**config.mk**
```make
export PLATFORM = asap7
export DESIGN_NAME = saturate_clip
export DESIGN_NICKNAME = d
export VERILOG_FILES = /design/src/rtl/saturate_clip.sv
export SDC_FILE = /design/constraint.sdc
export NUM_CORES = 1
export LEC_CHECK = 0
export ABC_AREA = 1
export ABC_CLOCK_PERIOD_IN_PS = 415
export BUFFER_PORTS_ARGS = -buffer_cell BUFx2_ASAP7_75t_R
export CORE_UTILIZATION = 45
export CORNER = WC
export DETAILED_ROUTE_END_ITERATION = 10
export GPL_TIMING_DRIVEN = 0
export PLACE_DENSITY = 0.8
export SLEW_MARGIN = 0
export SYNTH_ARGS = -nofsm -noshare
export SYNTH_HDL_FRONTEND = slang
export SYNTH_SLANG_ARGS = --single-unit
```
**constraint.sdc**
```tcl
# times in ps, capacitances in fF
create_clock -name clk -period 415 [get_ports clk]
set_input_delay 20.75 -clock clk [delete_from_list [all_inputs] [get_ports clk]]
set_output_delay 20.75 -clock clk [all_outputs]
set_load 1 [all_outputs]
```
**src/rtl/saturate_clip.sv**
```systemverilog
// saturate_clip: registered unsigned saturating narrower with overflow status; define SAT_OVF_CNT_EN to build the 16-bit overflow counter
module saturate_clip #(
  parameter int IN_W  = 10,
  parameter int OUT_W = 8
) (
  input  logic             clk,
  input  logic             rst,
  input  logic             in_valid,
  input  logic [IN_W-1:0]  din,
  input  logic             clr_sticky,
  output logic             out_valid,
  output logic [OUT_W-1:0] dout,
  output logic             ovf,
  output logic             ovf_sticky,
  output logic [15:0]      ovf_cnt
);
  localparam logic [IN_W-1:0] MAXV = IN_W'(2 ** OUT_W - 1);
  logic             sat;
  logic [OUT_W-1:0] clampv;
  logic             hit;
  // Clamp anything above the output range to all-ones; with IN_W == OUT_W sat folds to 0
  always_comb begin
    sat    = din > MAXV;
    clampv = sat ? MAXV[OUT_W-1:0] : din[OUT_W-1:0];
    hit    = in_valid & sat;
  end
  // Output stage: dout/ovf only load on valid samples, otherwise hold
  always_ff @(posedge clk) begin
    if (rst) begin
      out_valid <= 1'b0;
      dout      <= '0;
      ovf       <= 1'b0;
    end else begin
      out_valid <= in_valid;
      dout      <= in_valid ? clampv : dout;
      ovf       <= in_valid ? sat : ovf;
    end
  end
  // Sticky flag: a new overflow beats a simultaneous clear
  always_ff @(posedge clk) begin
    if (rst) ovf_sticky <= 1'b0;
    else     ovf_sticky <= hit | (ovf_sticky & ~clr_sticky);
  end
`ifdef SAT_OVF_CNT_EN
  // Overflow counter: saturates at all-ones, clear-with-overflow leaves 1
  always_ff @(posedge clk) begin
    if (rst)             ovf_cnt <= '0;
    else if (clr_sticky) ovf_cnt <= {15'd0, hit};
    else if (hit)        ovf_cnt <= (&ovf_cnt) ? ovf_cnt : ovf_cnt + 16'd1;
  end
`else
  assign ovf_cnt = 16'h0000;
`endif
endmodule

```
== After elaboration in Yosys (flattened, before gate mapping) ==
Index checks and enable logic that the tools add are counted.
Widths: inputs -> output; s select.
Operators by class
  bitwise gates (word level): 4
  mux-type cells: 1
  $lt $le $gt $ge: 1
Operators with widths (count)
  $gt 10x8->1 const B: 1
  $mux 8: 1
  $and 1x1->1: 2
  $not 1->1: 1
  $or 1x1->1: 1
Word-level totals
  logic and storage cells: 10
  input bits: 14
  output and inout port bits: 27
  bits in registers: 11

== Longest topological paths before layout ==
Gate-level depths: netlist of run 1.
  depth in word-level cells: 3
  depth in mapped cells: 5
  mapped depth without buffers: 4

== Least setup slack after synthesis of run 1 ==
No wires, ideal clock.
  path kind: register -> register
  start point: reg dout[0] (netlist name)
  end point: reg dout[0]
  buffers on the path: 0
  data arrival time: 138.5 ps
  library setup time: 29.9 ps
  cell stages (with the launch flop): 4
  required time: 385.1 ps
  clock period less this slack: 168.4 ps
  slack: 246.6 ps
  cell sequence: DFFHQNx1 -> NAND2x1 -> NAND2x1 -> AOI21x1
RTL lines
  end signal, assigned: line 35  | dout <= in_valid ? clampv : dout;
  end, declared: line 12  | output logic [OUT_W-1:0] dout,

== Final worst setup path of run 1 ==
  start point: reg dout[7]
  end point: out dout[7]
No word-level cell between the ends.

==> results.rst, run 1 <==
.. list-table::
   :header-rows: 1

   * - Metric
     - Value
   * - Global-route wire length before repair
     - 249 um
   * - Post-layout worst setup margin
     - 198 ps
   * - Gpl congestion
     - 0.504
   * - Vias in the first global route
     - 682
   * - Largest fanout of any net on the critical path
     - 2
   * - Boundary Pins
     - 41
   * - Startpoint of the lowest-slack register-to-register path
     - dout[1]$_SDFFE_PP0P_
   * - Post-route ant nets
     - 0
   * - Clock period minus worst slack
     - 217 ps
   * - Result of the run
     - finished, final reports clean
   * - Clk Latency, worst-skew pair
     - 57 ps
   * - Overall die height
     - 6.55 um
   * - Path depth of the worst reg2reg path
     - 5
   * - Worst rel slew slack
     - 50.9%
   * - Worst R2R Setup Slack
     - 208 ps
   * - Leakage
     - 0.147 uW
   * - Worst path depth
     - 2
   * - Routed Wire Length
     - 154 um
   * - Synthesized area
     - 9.33 um2
   * - Worst setup path endpoint
     - dout[7]
   * - Clock tree from TritonCTS
     - done
   * - Total core area
     - 19.4 um2
   * - Final hold violation count
     - 0
   * - Residual DRC
     - 0
   * - Peak VDD IR
     - 0.00130 V
   * - Post-CTS Resized
     - 0
   * - Clock root buffer
     - BUFx2
   * - Category of the worst setup path capture point
     - output port
   * - Fraction of final layout cells with drive strength greater than 1
     - 38.1%
   * - Maximum number of pins on one net before global-route repair
     - 11
   * - Startpoint types
     - flop
   * - Synth top area share
     - 34.4%
   * - Slowest CP cell
     - DFFHQNx1
   * - Reg-to-reg critical path endpoint
     - dout[1]$_SDFFE_PP0P_
   * - Final hold slack
     - 13.4 ps
   * - CP Buf/Inv Count
     - 2
   * - RSZ-0062 raised after global routing
     - false
   * - DIE AREA
     - 42.9 um2
   * - Final setup violating endpoints
     - 0
   * - Required time at the worst-slack endpoint
     - 394 ps
   * - Maximum clock frequency
     - 4610 MHz
   * - Layout-stage area growth over the synthesis result
     - 41.3%
   * - Period Utilization, post-route
     - 52.3%
   * - First-pass DRT Iterations
     - 2
   * - Cell type with the highest aggregate area in the netlist
     - DFFHQNx1
   * - Critical Setup Path Class
     - flop to output port
   * - Gate Count Post-Synth
     - 88
   * - Sum of net half-perimeters after detailed placement
     - 132 um
   * - Ant diodes
     - 0
   * - Clock-pin slew of the registers on the worst-case setup and hold paths
     - 30 ps
   * - Average wire per cell in the routed design
     - 0.928 um
   * - Data arrival time of the critical path
     - 196 ps
   * - Worst setup slack after placement
     - 238 ps
   * - Chip Width
     - 6.55 um
   * - Pwr per Cell Area
     - 4480 nW/um2
   * - Max-slew violations
     - 0
   * - Number of synthesis warnings
     - 1
   * - Detailed Route Iter0 Violations
     - 4
   * - Avg Cell Area, Syn
     - 0.106 um2
   * - Fraction of the yosys area taken by sequential cells
     - 34.4%
   * - Max Cap Viol
     - 0
   * - Port buffer count
     - 23
   * - Total clock sinks
     - 11
   * - Launching instance or port of the critical path
     - dout[7]$_SDFFE_PP0P_
   * - GRT Util Overall
     - 4.67%
   * - Synth cell types
     - 11
   * - Synth cell count leaders
     - 22 x NAND2x1, 19 x INVx1, 17 x BUFx2
   * - CP delay by family, top
     - flip-flops
   * - Longest individual stage delay on the worst path
     - 89 ps
   * - Final total power
     - 59.1 uW
   * - Largest cells by area after synthesis
     - DFFHQNx1 34%, NAND2x1 21%, BUFx2 13%, AOI21x1 12%, INVx1 8.9%
   * - Via Count
     - 676
   * - Final Skew
     - 0 ps
   * - Top_reg_cell synth
     - DFFHQNx1
   * - Count of state elements after synthesis
     - 11
   * - Total Negative Setup Slacks
     - 0 ps
   * - CTS buffer count
     - 3
   * - Most frequent cell after synthesis
     - NAND2x1
   * - Min-Delay Path Class
     - primary input to flop
   * - Cell-by-cell listing of the critical path
     - INVx1 -> BUFx2
   * - Transition time at the pin with the least slew margin
     - 157 ps
   * - Proportion of register bits with asynchronous set or reset after synthesis
     - 0%
   * - Global-route congestion overflow total
     - 0
   * - Longest Clk Path Bufs
     - 2
   * - Starting density of the core
     - 48.2%
   * - Row count
     - 16
   * - Routed via count divided by cell count
     - 4.07
   * - H-tree lvl count
     - 1
   * - Number of nets in the layout
     - 149
==> tightest hold or removal path, stage by stage <==
cell	delay (ps)
BUFx2	23
INVx1	11
NAND2x1	11
NAND2x1	15
AOI21x1	13
==> worst min path at each step <==
stage	endpoint	depth (start not counted)	slack (ps)	from
floorplan	dout[1]$_SDFFE_PP0P_	2	31	din[9]
global placement	dout[1]$_SDFFE_PP0P_	4	58	rst
detailed placement	dout[1]$_SDFFE_PP0P_	4	59	rst
CTS	dout[7]$_SDFFE_PP0P_	5	13	din[7]
global route	dout[5]$_SDFFE_PP0P_	5	13	din[5]
finish	dout[3]$_SDFFE_PP0P_	5	13	din[3]
==> placed cells by master, fill, tap and decap left out, drive strengths merged <==
master / netlist / routed
INV: 20 / 20
TIELO: 1 / 16
AOI21: 10 / 10
OR2: 1 / 1
NOR2: 3 / 3
NAND2: 22 / 22
BUF: 18 / 49
OAI21: 2 / 2
DFFHQN: 11 / 11
==> power breakdown <==
| part | switching (uW) | internal, uW |
|---|---|---|
| Clock | 7.72 | 7.58 |
| Combinational | 8.17 | 8.01 |
| Sequential | 1.08 | 26.4 |
==> routing by layer <==
layer	vias up	GRT usage, %	wire length, um
M7	-	0	0
M6	0	0	0
M5	0	3.55	16
M4	22	3.47	24
M3	45	8.30	62
M2	297	8.02	50
M1	312	-	-
==> cell families after synthesis <==
| kind of cell | Yosys count | synth area share [%] |
|---|---|---|
| and+or+nand+nor | 26 | 24.4 |
| buffers and inverters | 38 | 25.8 |
| AOI/OAI and AO/OA | 12 | 15.0 |
| DFF | 11 | 34.4 |
| other | 1 | 0.469 |
==> sequential cells by signal, summed over array words and instances, names as in the netlist <==
| name | flops |
|---|---|
| dout | 8 |
| out_valid | 1 |
| ovf | 1 |
| ovf_sticky | 1 |
==> stage by stage <==
stage,instance area [um2],utilization [%],cells
floorplan,9.99,-,103
global placement,12.6,65.1,158
detailed placement,12.6,65.1,158
CTS,13.2,68.1,166
global route,13.2,68.1,166
finish,13.2,68.1,166
==> repair_timing <==
action	in CTS	in global routing
setup buffers	0	0
hold endpoints to repair	2	0
hold buffers	4	0
endpoints found under the setup margin	0	0
==> final cells by class <==
cell class / count / area [um2]
buffer: 18 / 1.50
clock buffer: 4 / 0.292
fill: 117 / 6.18
inverter: 20 / 0.904
multi-input combinational: 38 / 3.67
sequential: 11 / 3.21
tap: 32 / 0.933
tie: 16 / 0.700
timing repair buffer: 27 / 1.97
Power figures use the tool's default switching activity.
==> run 2: changes to the inputs <==
- ABC_CLOCK_PERIOD_IN_PS: 415 -> 220
- CORE_UTILIZATION: 45 -> 44
- PLACE_DENSITY: 0.8 -> 0.79
- clock period: 415 -> 220 ps (I/O delays scaled with it)
==> run 2 against run 1 <==
Sequential cell count is the same. Register-to-register slack got worse by 200 ps. Power grew 91%. Count of clock-buffer cells in the layout unchanged. Critical path type unchanged. Largest cell class unchanged. Highest routed layer unchanged.
==> results.rst, run 2 (synthesized netlist as in run 1, its figures left out) <==
.. list-table::
   :header-rows: 1

   * - Metric
     - Value
   * - Area after detailed placement
     - 12.6 um2 (unchanged)
   * - Final hold violation count
     - 0 (unchanged)
   * - Row count
     - 16 (unchanged)
   * - Sum of net half-perimeters after detailed placement
     - 138 um (was 132 um)
   * - Chip Width
     - 6.61 um (was 6.55 um)
   * - Routed via count divided by cell count
     - 4.35 (was 4.07)
   * - Layout-stage area growth over the synthesis result
     - 42.8% (was 41.3%)
   * - Detailed Route Iter0 Violations
     - 9 (was 4)
   * - Gpl congestion
     - 0.492 (was 0.504)
   * - Clock root buffer
     - BUFx2 (unchanged)
   * - Ant diodes
     - 0 (unchanged)
   * - Min-Delay Path Class
     - primary input to flop (unchanged)
   * - DIE AREA
     - 43.6 um2 (was 42.9 um2)
   * - Transition time at the pin with the least slew margin
     - 165 ps (was 157 ps)
   * - Filler Cell Count
     - 130 (was 117)
   * - Commonest cells after routing, fill and taps aside
     - 50 x BUFx2, 22 x NAND2x1, 19 x INVx1 (was 48 x BUFx2, 22 x NAND2x1, 19 x INVx1)
   * - Category of the worst setup path capture point
     - output port (unchanged)
   * - Global-route congestion overflow total
     - 0 (unchanged)
   * - Period Utilization, post-route
     - 95.6%
   * - Vias in the first global route
     - 709 (was 682)
   * - Pwr per Cell Area
     - 8470 nW/um2 (was 4480 nW/um2)
   * - Starting density of the core
     - 47.6% (was 48.2%)
   * - Longest Clk Path Bufs
     - 2 (unchanged)
   * - Global-route wire length before repair
     - 274 um (was 249 um)
   * - H-tree lvl count
     - 1 (unchanged)
   * - Clk Latency, worst-skew pair
     - 59 ps (was 57 ps)
   * - Post-layout worst setup margin
     - 9.76 ps (was 198 ps)
   * - Routed Wire Length
     - 167 um (was 154 um)
   * - Data arrival time of the critical path
     - 199 ps (was 196 ps)
   * - Overall die height
     - 6.61 um (was 6.55 um)
   * - Fin area
     - 13.3 um2 (was 13.2 um2)
   * - GRT Util Overall
     - 5.00% (was 4.67%)
   * - Leakage
     - 0.149 uW (was 0.147 uW)
   * - Clock-pin slew of the registers on the worst-case setup and hold paths
     - 32 ps (was 30 ps)
   * - Layout Utilization
     - 68.0% (was 68.1%)
   * - Post-route ant nets
     - 0 (unchanged)
   * - Residual DRC
     - 0 (unchanged)
   * - Port buffer count
     - 23 (unchanged)
   * - First-pass DRT Iterations
     - 2 (unchanged)
   * - Fraction of final layout cells with drive strength greater than 1
     - 39.0% (was 38.1%)
   * - Startpoint types
     - flop (unchanged)
   * - Number of placed cells counting well taps
     - 158 (unchanged)
   * - Total core area
     - 19.6 um2 (was 19.4 um2)
   * - Total clock sinks
     - 11 (unchanged)
   * - Max Cap Viol
     - 0 (unchanged)
   * - Total Negative Setup Slacks
     - 0 ps (unchanged)
   * - Required time at the worst-slack endpoint
     - 209 ps (was 394 ps)
   * - Clock period minus worst slack
     - 210 ps
   * - Clock tree from TritonCTS
     - done (unchanged)
   * - Worst setup slack after placement
     - 45.1 ps (was 238 ps)
   * - CTS buffer count
     - 3 (unchanged)
   * - Boundary Pins
     - 41 (unchanged)
   * - RSZ-0062 raised after global routing
     - false (unchanged)
   * - Final Skew
     - 0 ps (unchanged)
   * - Most common cell after layout, fill and taps aside
     - BUFx2 (unchanged)
   * - Largest fanout of any net on the critical path
     - 2 (unchanged)
   * - Via Count
     - 731 (was 676)
   * - Maximum clock frequency
     - 4760 MHz
   * - Peak VDD IR
     - 0.00261 V (was 0.00130 V)
   * - Maximum number of pins on one net before global-route repair
     - 11 (unchanged)
   * - Count of non-filler cells in the finished layout
     - 168 (was 166)
   * - Critical Setup Path Class
     - flop to output port (unchanged)
   * - Result of the run
     - finished, final reports clean (unchanged)
   * - Max-slew violations
     - 0 (unchanged)
   * - Worst rel slew slack
     - 48.4% (was 50.9%)
   * - Largest reg by FF count
     - dout (unchanged)
   * - Final setup violating endpoints
     - 0 (unchanged)
   * - Average wire per cell in the routed design
     - 0.994 um (was 0.928 um)
   * - Number of nets in the layout
     - 151 (was 149)
   * - Max reg flops
     - 8 (unchanged)
==> run 2: stage by stage <==
step | hold slack, ps | total power, uW
after detailed placement | 48.8 | 82.9
after CTS | 1.79 | 112
after global routing | 0.223 | 117
after global placement | 48.1 | 82.6
final | 1.29 | 113
after floorplan | 21.4 | 74.4
==> run 2: layout make-up <==
type	instances	area, um2	share of cell area (%)
Multi-Input combinational cell	38	3.67	27.6
Sequential cell	11	3.21	24.1
Inverter	20	0.904	6.78
Tie cell	16	0.700	5.25
Clock buffer	4	0.292	2.19
Timing Repair Buffer	29	2.11	15.9
Buffer	18	1.50	11.3
Tap cell	32	0.933	7.00
==> run 2: worst max-delay path, stage by stage, from the launching register on <==
cell and delay (ps):
DFFHQNx1 90, INVx1 20, BUFx2 30
==> run 2: what timing repair did <==
item                                   4_1_cts  5_1_grt
endpoints found under the hold margin       10        1
gates resized for setup                      0        0
hold buffers                                 5        1
setup buffers                                0        0
==> run 2: report_power, final <==
group	internal (uW)	total, uW	switching (uW)
combinational	15.5	31.4	15.8
sequential	49.7	51.8	1.99
clock	14.3	29.7	15.4
==> run 2: path summary, 6_finish.rpt <==
kind / startpoint / to / slack [ps] / cells past startpoint
worst max-delay path: dout[7]$_SDFFE_PP0P_ / dout[7] / 10 / 2
worst min-delay path: din[4] / dout[4]$_SDFFE_PP0P_ / 1 / 5
worst max register to register: dout[1]$_SDFFE_PP0P_ / dout[1]$_SDFFE_PP0P_ / 13 / 5
worst min register to register: ovf$_SDFFE_PP0P_ / ovf$_SDFFE_PP0P_ / 99 / 3
==> run 2: metal layers <==
metal  global-route usage (%)  wire [um]
M2                       8.68         55
M4                       4.31         30
M6                          0          0
M3                       8.76         66
M7                          0          0
M5                       3.21         14
